### config.mk
export PLATFORM = asap7
export DESIGN_NAME = seq_pattern_tx
export DESIGN_NICKNAME = d
export VERILOG_FILES = /design/src/rtl/seq_pattern_tx_pkg.sv /design/src/rtl/seq_shift_reg.sv /design/src/rtl/seq_pattern_tx.sv
export SDC_FILE = /design/constraint.sdc
export NUM_CORES = 1
export LEC_CHECK = 0
export BUFFER_PORTS_ARGS = -buffer_cell BUFx4_ASAP7_75t_R
export CORE_UTILIZATION = 54
export CORNER = TC
export CTS_BUF_LIST = BUFx4_ASAP7_75t_R BUFx8_ASAP7_75t_R BUFx16f_ASAP7_75t_R
export DETAILED_ROUTE_END_ITERATION = 8
export PLACE_DENSITY = 0.85
export SLEW_MARGIN = 20
export SYNTH_ARGS = -nofsm -noshare
export SYNTH_HDL_FRONTEND = slang
export SYNTH_HIERARCHICAL = 1
export SYNTH_MINIMUM_KEEP_SIZE = 0
export SYNTH_SLANG_ARGS = --single-unit
### constraint.sdc
# times in ps, capacitances in fF
create_clock -name clk -period 320 [get_ports clk]
set_input_delay 32 -clock clk [delete_from_list [all_inputs] [get_ports clk]]
set_output_delay 32 -clock clk [all_outputs]
set_load 0.5 [all_outputs]
### src/rtl/seq_pattern_tx_pkg.sv
// Shared definitions for the serial pattern transmitter: state encoding and
// the FSM state type used by the top level.
package seq_pattern_tx_pkg;

  // State encodings; the receiving detectors use the same values.
  localparam logic [1:0] ST_IDLE  = 2'd0;
  localparam logic [1:0] ST_SHIFT = 2'd1;
  localparam logic [1:0] ST_DONE  = 2'd2;

  // Encoding 3 is named so the FSM can recover from it explicitly.
  typedef enum logic [1:0] {
    IDLE    = ST_IDLE,
    SHIFT   = ST_SHIFT,
    DONE    = ST_DONE,
    ILLEGAL = 2'd3
  } state_t;

endpackage

### src/rtl/seq_shift_reg.sv
// Parallel-load, shift-left register. Zeros enter at the LSB, so after
// PAT_W shifts the register is empty and msb reads 0.
module seq_shift_reg #(
  parameter int PAT_W = 4
) (
  input  logic             clk,
  input  logic             rst,
  input  logic             load,
  input  logic             shift,
  input  logic [PAT_W-1:0] din,
  output logic             msb
);

  logic [PAT_W-1:0] data_reg;

  // Load has priority over shift; the MSB is the bit currently on the line.
  always_ff @(posedge clk or posedge rst) begin
    if (rst) begin
      data_reg <= '0;
    end else if (load) begin
      data_reg <= din;
    end else if (shift) begin
      data_reg <= {data_reg[PAT_W-2:0], 1'b0};
    end
  end

  assign msb = data_reg[PAT_W-1];

endmodule

### src/rtl/seq_pattern_tx.sv
// Serial pattern transmitter: sends a latched pattern MSB-first, one bit per
// clock, repeated reps times back-to-back. x comes straight from the shift
// register flop; valid and done are registered from the next-state value.
module seq_pattern_tx
  import seq_pattern_tx_pkg::*;
#(
  parameter int PAT_W = 4,
  parameter int REP_W = 4
) (
  input  logic             clk,
  input  logic             rst,
  input  logic             start,
  input  logic             abort,
  input  logic [PAT_W-1:0] pattern,
  input  logic [REP_W-1:0] reps,
  output logic             x,
  output logic             valid,
  output logic             busy,
  output logic             done
);

  localparam int CNT_W = $clog2(PAT_W);
  localparam logic [CNT_W-1:0] LAST_BIT = CNT_W'(PAT_W - 1);

  state_t           state_reg, state_next;
  logic [CNT_W-1:0] bit_cnt_reg, bit_cnt_next;
  logic [REP_W-1:0] rep_cnt_reg, rep_cnt_next;
  logic [PAT_W-1:0] shadow_reg, shadow_next;
  logic             valid_reg, done_reg;

  logic             sr_load;
  logic             sr_shift;
  logic [PAT_W-1:0] sr_din;

  seq_shift_reg #(.PAT_W(PAT_W)) u_shift (
    .clk   (clk),
    .rst   (rst),
    .load  (sr_load),
    .shift (sr_shift),
    .din   (sr_din),
    .msb   (x)
  );

  // State, counters, shadow pattern and registered flags.
  always_ff @(posedge clk or posedge rst) begin
    if (rst) begin
      state_reg   <= IDLE;
      bit_cnt_reg <= '0;
      rep_cnt_reg <= '0;
      shadow_reg  <= '0;
      valid_reg   <= 1'b0;
      done_reg    <= 1'b0;
    end else begin
      state_reg   <= state_next;
      bit_cnt_reg <= bit_cnt_next;
      rep_cnt_reg <= rep_cnt_next;
      shadow_reg  <= shadow_next;
      valid_reg   <= (state_next == SHIFT);
      done_reg    <= (state_next == DONE);
    end
  end

  // Next-state logic and shift register control.
  always_comb begin
    state_next   = state_reg;
    bit_cnt_next = bit_cnt_reg;
    rep_cnt_next = rep_cnt_reg;
    shadow_next  = shadow_reg;
    sr_load      = 1'b0;
    sr_shift     = 1'b0;
    sr_din       = shadow_reg;

    case (state_reg)
      IDLE: begin
        if (start) begin
          if (reps != '0) begin
            state_next   = SHIFT;
            shadow_next  = pattern;
            rep_cnt_next = reps;
            bit_cnt_next = '0;
            sr_load      = 1'b1;
            sr_din       = pattern;
          end else begin
            // Nothing to send: go straight to the done pulse.
            state_next = DONE;
          end
        end
      end

      SHIFT: begin
        if (abort) begin
          // Cancel wins over end-of-pattern; empty the register so x drops.
          state_next   = IDLE;
          bit_cnt_next = '0;
          rep_cnt_next = '0;
          sr_load      = 1'b1;
          sr_din       = '0;
        end else if (bit_cnt_reg == LAST_BIT) begin
          bit_cnt_next = '0;
          if (rep_cnt_reg > REP_W'(1)) begin
            // Reload for the next repetition with no idle gap.
            rep_cnt_next = rep_cnt_reg - 1'b1;
            sr_load      = 1'b1;
            sr_din       = shadow_reg;
          end else begin
            // Final shift leaves the register all-zero, so x returns to 0.
            state_next   = DONE;
            rep_cnt_next = '0;
            sr_shift     = 1'b1;
          end
        end else begin
          bit_cnt_next = bit_cnt_reg + 1'b1;
          sr_shift     = 1'b1;
        end
      end

      DONE: begin
        state_next = IDLE;
      end

      default: begin
        state_next = IDLE;
        sr_load    = 1'b1;
        sr_din     = '0;
      end
    endcase
  end

  assign valid = valid_reg;
  assign done  = done_reg;
  assign busy  = (state_reg != IDLE);

endmodule

Word level (Yosys, flattened, before mapping)
Cells that the tools add are included.

$add $sub $neg: 2. $lt $le $gt $ge: 1. Equality and inequality tests: 8. Multiplexer cells: 33. Reductions and logical operators: 7.

Operator list (number): $mux W4 (10); $mux W2 (9); $pmux W4 S3 (1); $mux W1 (9); $pmux W2 S2 (2); $pmux W4 S2 (1); $eq A2 B2 Y1 const B (3); $reduce_bool A2 Y1 (3); $eq A2 B1 Y1 const B (2); $gt A4 B1 Y1 const B (1); $ne A2 B2 Y1 const B (2); $reduce_and A4 Y1 (1); $reduce_bool A4 Y1 (1); $sub A4 B1 Y4 const B (1); $ne A3 B3 Y1 const B (1); $pmux W1 S3 (1); $reduce_and A3 Y1 (1); $add A2 B1 Y2 const B (1); $logic_not A2 Y1 (1).

Bits in registers: 18. Output and inout port bits: 4. Word-level logic and storage cells: 58.

Logic depth before layout (Yosys ltp)
Gate-level depths: netlist of run 1.

Word-level depth: 7. Gate-level depth with buffers: 9. Depth with buffers taken out: 7.

Hierarchy
The synthesis of run 1 kept the hierarchy.

By module, submodules not included: seq_pattern_tx (instances 1, cells each 89, area an instance 11.956 um^2, sequential area each 4.549 um^2); seq_shift_reg (instances 1, cells each 22, area an instance 3.062 um^2, sequential area each 1.516 um^2).

Worst setup path after synthesis of run 1
OpenSTA, ideal clock, no wires.

Kind: register to register. From: reg valid (netlist name). To: reg u_shift.data_reg[1]. Setup time: 8.4 ps. Data arrival time: 242.8 ps. Required time: 311.6 ps. Path slack: 68.8 ps. Stages on the path, launching flop included: 10. Clock period less this slack: 251.2 ps. Cells stage by stage: DFFASRHQNx1 BUFx6f NOR2x2 AND2x2 OAI21x1 INVx1 BUFx6f NAND2x1 OA211x2 AO21x2.

RTL lines: end signal, assigned (RTL line seq_shift_reg.sv:21) `data_reg <= din;`; end signal, assigned (RTL line seq_shift_reg.sv:23) `data_reg <= {data_reg[PAT_W-2:0], 1'b0};`; end, declared (RTL line seq_shift_reg.sv:14) `logic [PAT_W-1:0] data_reg;`.

==> run_results.csv, run 1 <==
group,metric,value,unit
sta,setup_viol,0,
logic_synthesis,synthAdderAreaFrac,0,%
setup_path,rr_endpoint,"u_shift/data_reg[2]",
setup_path,required,367,ps
clock_network,postCtsSetupRepairBufs,0,
logic_synthesis,synth-seq-cells,16,
clock_network,cts_resized,0,
cells_and_area,final_cell_count_no_fill,180,
drt,num_vias,1109,
drt,drt_wl_total,263,um
cells_and_area,fin_nets,155,
floorplan,core,26.9,um^2
clock_network,cts_root_buf,"BUFx4",
setup_path,crit_slowest_cell,"DFFASRHQNx1",
placed_design,port_buffers,15,
cells_and_area,n_antenna_cell,0,
drt,route.m4.wl,24,um
sta,max_slew_margin,68.7,%
pwr,cellPowerDensity,12400,nW/um^2
drt,wl_per_cell,1.46,um
placed_design,place.gp.congestion,0.538,
setup_path,cp-end-kind,"flop",
floorplan,die_area,52.9,um^2
drt,m3_wirelength,133,um
placed_design,placed_cell_area,17.8,um^2
sta,max_freq,3440,MHz
logic_synthesis,yosysSeqAreaShare,40.4,%
floorplan,start_util,55.9,%
global_route,grtUsageTotal,6.66,%
logic_synthesis,yosys.area_share.simple,18.8,%
setup_path,reg2reg_from,"valid",
logic_synthesis,synth_area_leaders,"DFFASRHQNx1, NOR2x1, INVx1, NAND2x1, AO21x1",
clock_network,clk_latency,50,ps
floorplan,die_h,7.27,um
sta,hold_viol_final,0,
global_route,grt_overflow_total,0,
sta,skew,2.40,ps
clock_network,cts_tree,"built",
global_route,grt_max_degree,14,
drt,drc,0,
job,cap_violations,0,
cells_and_area,fin_util,68.4,%
logic_synthesis,synth-compound-area-share,29.7,%
sta,min_period,291,ps
clock_network,cts_made_buffers,3,
cells_and_area,drive_gt1_share,31.7,%
outcome,outcome,"completed",
cells_and_area,area_delta_synth_final,22.4,%
drt,dr.pass1.iters,4,
setup_path,rrSetupSlack,29,ps
setup_path,cp-start-kind,"flop",
setup_path,arrival,338,ps
drt,ant_nets,0,
placed_design,dpl.hpwl,209,um
clock_network,clkSinkCount,16,
logic_synthesis,ys_types,27,
sta,slew_viol_final,0,
clock_network,clkTransAtPathRegs,19,ps
setup_path,crit_path_max_incr_delay,90,ps
logic_synthesis,synth_top_area_share,40.4,%
cells_and_area,final_cell_area,18.4,um^2
drt,drt_iter0_markers,46,
logic_synthesis,synth_area,15.0,um^2
logic_synthesis,yosys.area.top_type,"DFFASRHQNx1",
placed_design,place_inst,175,
logic_synthesis,synthCells,111,
worst_hold_path,hp-class,"input port to asynchronous set/reset pin",
logic_synthesis,synth-xor-area-share,1.07,%
sta,min_period_over_period,90.8,%
floorplan,rows,19,
sta,rsz0062_at_grt,"no",
setup_path,crit_chain,"NOR2x2, AND2x2, OAI21x1, AND2x2, INVx1, OA211x2, AO21x2",
global_route,first_global_vias,1056,
setup_path,crit_path_max_fanout,9,
pwr,power.total,0.229,mW
logic_synthesis,ys_warn_count,33,
setup_path,cpMostUsedCell,"AND2x2",
setup_path,worstRegToRegCells,7,
pwr,leakage,11.7,nW
clock_network,cts_buffer_depth,2,
sta,worst_slew_pin_slew,100,ps
clock_network,cts-htree-levels,1,
setup_path,timing_worst_setup_path_type,"flop to flop",
sta,fin_tns_setup,0,ps
global_route,grt_pass1_wl,443,um
pwr,peakVddDrop,6300,uV
drt,wl_m2,91,um
logic_synthesis,synth_comb_area_leader,"compound AO/OA/AOI/OAI gates",
floorplan,io_pins,16,
logic_synthesis,syn_avg_cell_area,0.135,um^2
drt,vias_per_cell,6.16,
floorplan,dieWidth,7.27,um
logic make-up after synthesis:
logic type,after synthesis
DFF,16
and+or+nand+nor,31
buffers and inverters,24
other,2
xor gates and xnor gates,1
AOI/OAI and AO/OA,37
cell usage in the layout, fill, tap and decap left out:
cell type	instances
BUFx4	18
BUFx8	1
AO31x2	1
NOR2x1	11
AO221x1	3
INVx2	1
INVx1	19
AND3x1	4
NOR2x2	1
AO221x2	4
AO22x1	2
XNOR2x2	1
AO32x1	3
BUFx2	1
OA21x2	3
AOI22x1	2
AND4x2	1
BUFx3	1
OA211x2	4
AND2x2	3
DFFASRHQNx1	16
OR2x2	1
AO21x1	8
TIEHIx1	16
NAND2x1	9
OAI21x1	2
AOI21x1	2
AO21x2	3
OR4x2	1
power breakdown:
group / switching [mW] / leakage [nW] / internal [mW]
clock: 0.0188 / 0.597 / 0.0273
sequential: 0.0201 / 2.67 / 0.0733
combinational: 0.0405 / 8.43 / 0.0488
how the worst max path moves through the flow:
stage / slack, ps / from / end / depth (start not counted)
CTS: 32 / valid / u_shift/data_reg[2] / 7
global placement: 42 / valid / u_shift/data_reg[3] / 7
floorplan: 69 / valid / u_shift/data_reg[1] / 9
detailed placement: 33 / valid / u_shift/data_reg[2] / 7
global route: 22 / valid / u_shift/data_reg[2] / 7
finish: 29 / valid / u_shift/data_reg[2] / 7
Yosys cell counts, drive strengths merged:
library cell and n:
AND2 3, AND3 4, AND4 1, AO21 11, AO22 2, AO221 7, AO31 1, AO32 3
AOI21 2, AOI22 2, BUF 4, DFFASRHQN 16, INV 20, NAND2 9, NOR2 12, OA21 3
OA211 4, OAI21 2, OR2 1, OR4 1, TIEHI 2, XNOR2 1
final cells by class:
cell class	instances	area, um^2
well taps	38	1.11
fillers	149	8.49
repair buffers	17	1.69
tie cells	16	0.700
inverters	20	0.889
flip-flops and latches	16	6.07
multi-input cells	69	7.45
clock buffers	4	0.481
per-stage QoR:
step                      hold slack (ps)  setup WS (ps)
after floorplan                      19.5           68.8
after global placement               46.0           41.6
after detailed placement             46.1           32.9
after CTS                            6.10           31.6
after global routing                 6.91           21.7
final                                6.71           29.3
routing by layer:
metal	up-vias	part of all wire [%]	track usage, %
M7	-	0	0
M1	426	-	-
M5	0	5.3	2.82
M6	0	0	0
M3	71	51	13.6
M4	17	9.1	1.79
M2	595	35	14.4
critical path: cells and delay by family, from the launching register on:
| kind | cells | cell delay, ps |
|---|---|---|
| buffers and inverters | 1 | 20 |
| AND/OR/NAND/NOR | 3 | 94 |
| AO/OA/AOI/OAI | 3 | 82 |
| flip-flops | 1 | 90 |
repair_timing:
item / in CTS / in global routing
endpoints found under the hold margin: 4 / 0
hold buffers: 1 / 0
setup endpoints to repair: 0 / 0
Note: power is estimated with default switching activity, not from simulation.
==> inputs of run 2 (changes only) <==
Settings changed: CORE_UTILIZATION 54 to 35, PLACE_DENSITY 0.85 to 0.63.
==> run 2 against run 1 <==
  * Power shrank 5.3%
  * Sequential power is essentially flat
  * Flip-flop and latch count is the same
  * Clock-buffer cell count shrank 1
  * Fmax grew 0.31%
  * Combinational power is essentially flat
  * Clock power shrank 26%
  * Hold slack gained 1.0 ps
  * Critical path type unchanged
  * Largest power group unchanged
  * Highest routed layer unchanged
==> run_results.csv, run 2 (same netlist as run 1, synthesis figures left out) <==
group,metric,value,unit
sta,hold_viol_final,0,
cells_and_area,area_delta_synth_final,22.8,%
pwr,comb_power_share,41.1,%
floorplan,dieWidth,8.55,um
drt,drc,0,
cells_and_area,layout_commonest_cell,"INVx1",
global_route,grt_overflow_total,0,
pwr,pwr-share-seq,43.1,%
cells_and_area,drive_gt1_share,31.2,%
placed_design,pre_cts_slack,32.0,ps
cells_and_area,n_antenna_cell,0,
outcome,outcome,"completed",
clock_network,hold_buffers,1,
clock_network,cts_tree,"built",
clock_network,clkSinkCount,16,
pwr,leakage,11.5,nW
floorplan,rows,23,
drt,ant_nets,0,
pwr,swShare,35.8,%
setup_path,cp-start-kind,"flop",
pwr,p_switching,0.0776,mW
sta,worst_slew_pin_slew,103,ps
sta,max_slew_margin,67.9,%
clock_network,cts_root_buf,"BUFx4",
setup_path,required,365,ps
global_route,grtUsageTotal,4.67,%
drt,wl_per_cell,1.43,um
setup_path,crit_chain,"NOR2x2, AND2x2, OAI21x1, AND2x2, INVx1, OA211x2, AO21x2",
sta,setup_slack,30.2,ps
drt,drt_iter0_markers,43,
floorplan,start_util,37.3,%
sta,min_period_over_period,90.5,%
clock_network,clk_latency,49,ps
sta,hold_ws,7.76,ps
pwr,cellPowerDensity,11700,nW/um^2
global_route,grt_pass1_wl,448,um
pwr,power.total,0.217,mW
setup_path,cp-end-kind,"flop",
cells_and_area,fill_cells,219,
sta,skew,1.98,ps
clock_network,cts_made_buffers,3,
clock_network,clkTransAtPathRegs,19,ps
floorplan,io_pins,16,
floorplan,core,40.2,um^2
setup_path,timing_worst_setup_path_type,"flop to flop",
sta,fin_tns_setup,0,ps
floorplan,die_h,8.55,um
pwr,p_int,0.139,mW
setup_path,arrival,335,ps
sta,min_period,290,ps
sta,setup_viol,0,
clock_network,cts_resized,0,
drt,drt_wl_total,267,um
placed_design,port_buffers,15,
global_route,first_global_vias,1039,
pwr,peakVddDrop,2650,uV
cells_and_area,final_cell_mix,"INVx1, BUFx4, DFFASRHQNx1, TIEHIx1, NOR2x1",
drt,num_vias,1076,
setup_path,crit_path_max_incr_delay,90,ps
setup_path,cpMostUsedCell,"AND2x2",
global_route,grt_max_degree,14,
sta,max_freq,3450,MHz
placed_design,dpl.hpwl,221,um
drt,dr.pass1.iters,2,
setup_path,crit_slowest_cell,"DFFASRHQNx1",
clock_network,cts-htree-levels,1,
job,cap_violations,0,
pwr,clockPowerShare,15.8,%
placed_design,place.gp.congestion,0.485,
worst_hold_path,hp-class,"input port to asynchronous set/reset pin",
clock_network,cts_buffer_depth,2,
floorplan,die_area,73.1,um^2
sta,slew_viol_final,0,
cells_and_area,fin_nets,155,
clock_network,postCtsSetupRepairBufs,0,
sta,rsz0062_at_grt,"no",
drt,vias_per_cell,5.75,
setup_path,crit_path_max_fanout,9,
[run 2: power groups by stage]
stage / Clock, mW / Combinational [mW] / Sequential [mW]
final: 0.0342 / 0.0890 / 0.0935
after global routing: 0.0371 / 0.0936 / 0.0949
after CTS: 0.0351 / 0.0893 / 0.0934
after detailed placement: 0 / 0.0891 / 0.0945
after global placement: 0 / 0.0881 / 0.0944
after floorplan: 0 / 0.0793 / 0.0901
[run 2: critical path: cells and delay by family, from the launching register on]
kind                   cells  cell delay, ps
and+or+nand+nor            3              93
DFF                        1              90
AOI/OAI and AO/OA          3              81
buffers and inverters      1              19
[run 2: metal layers]
| metal | global-route usage (%) | vias up | routed length [um] |
|---|---|---|---|
| M7 | 0 | - | 0 |
| M6 | 0 | 0 | 0 |
| M5 | 1.89 | 0 | 11 |
| M4 | 1.86 | 10 | 17 |
| M3 | 9.01 | 42 | 128 |
| M2 | 10.1 | 599 | 110 |
| M1 | - | 425 | - |
[run 2: cell type report]
type	instances	area (um^2)	area share, %
multi-input cells	69	7.45	40.4
flip-flops and latches	16	6.07	32.9
repair buffers	17	1.69	9.17
well taps	46	1.34	7.27
inverters	20	0.889	4.82
tie cells	16	0.700	3.79
clock buffers	3	0.306	1.66
[run 2: final timing paths]
kind / start / to / cells past startpoint / slack (ps)
min in group clk: pattern[2] / shadow_reg[2] / 2 / 11
setup / recovery: valid / u_shift/data_reg[3] / 7 / 30
setup reg to reg: valid / u_shift/data_reg[3] / 7 / 30
hold / removal: rst / u_shift/data_reg[0] / 3 / 8
hold reg to reg: rep_cnt_reg[3] / rep_cnt_reg[3] / 2 / 72
max in group asynchronous: rst / rep_cnt_reg[3] / 3 / 269
[run 2: stage by stage]
stage / cells / util [%] / area [um^2]
after global placement: 183 / 44.9 / 18.1
after detailed placement: 183 / 44.9 / 18.1
after global routing: 187 / 45.8 / 18.4
after CTS: 187 / 45.8 / 18.4
final: 187 / 45.8 / 18.4
after floorplan: 125 / - / 15.6
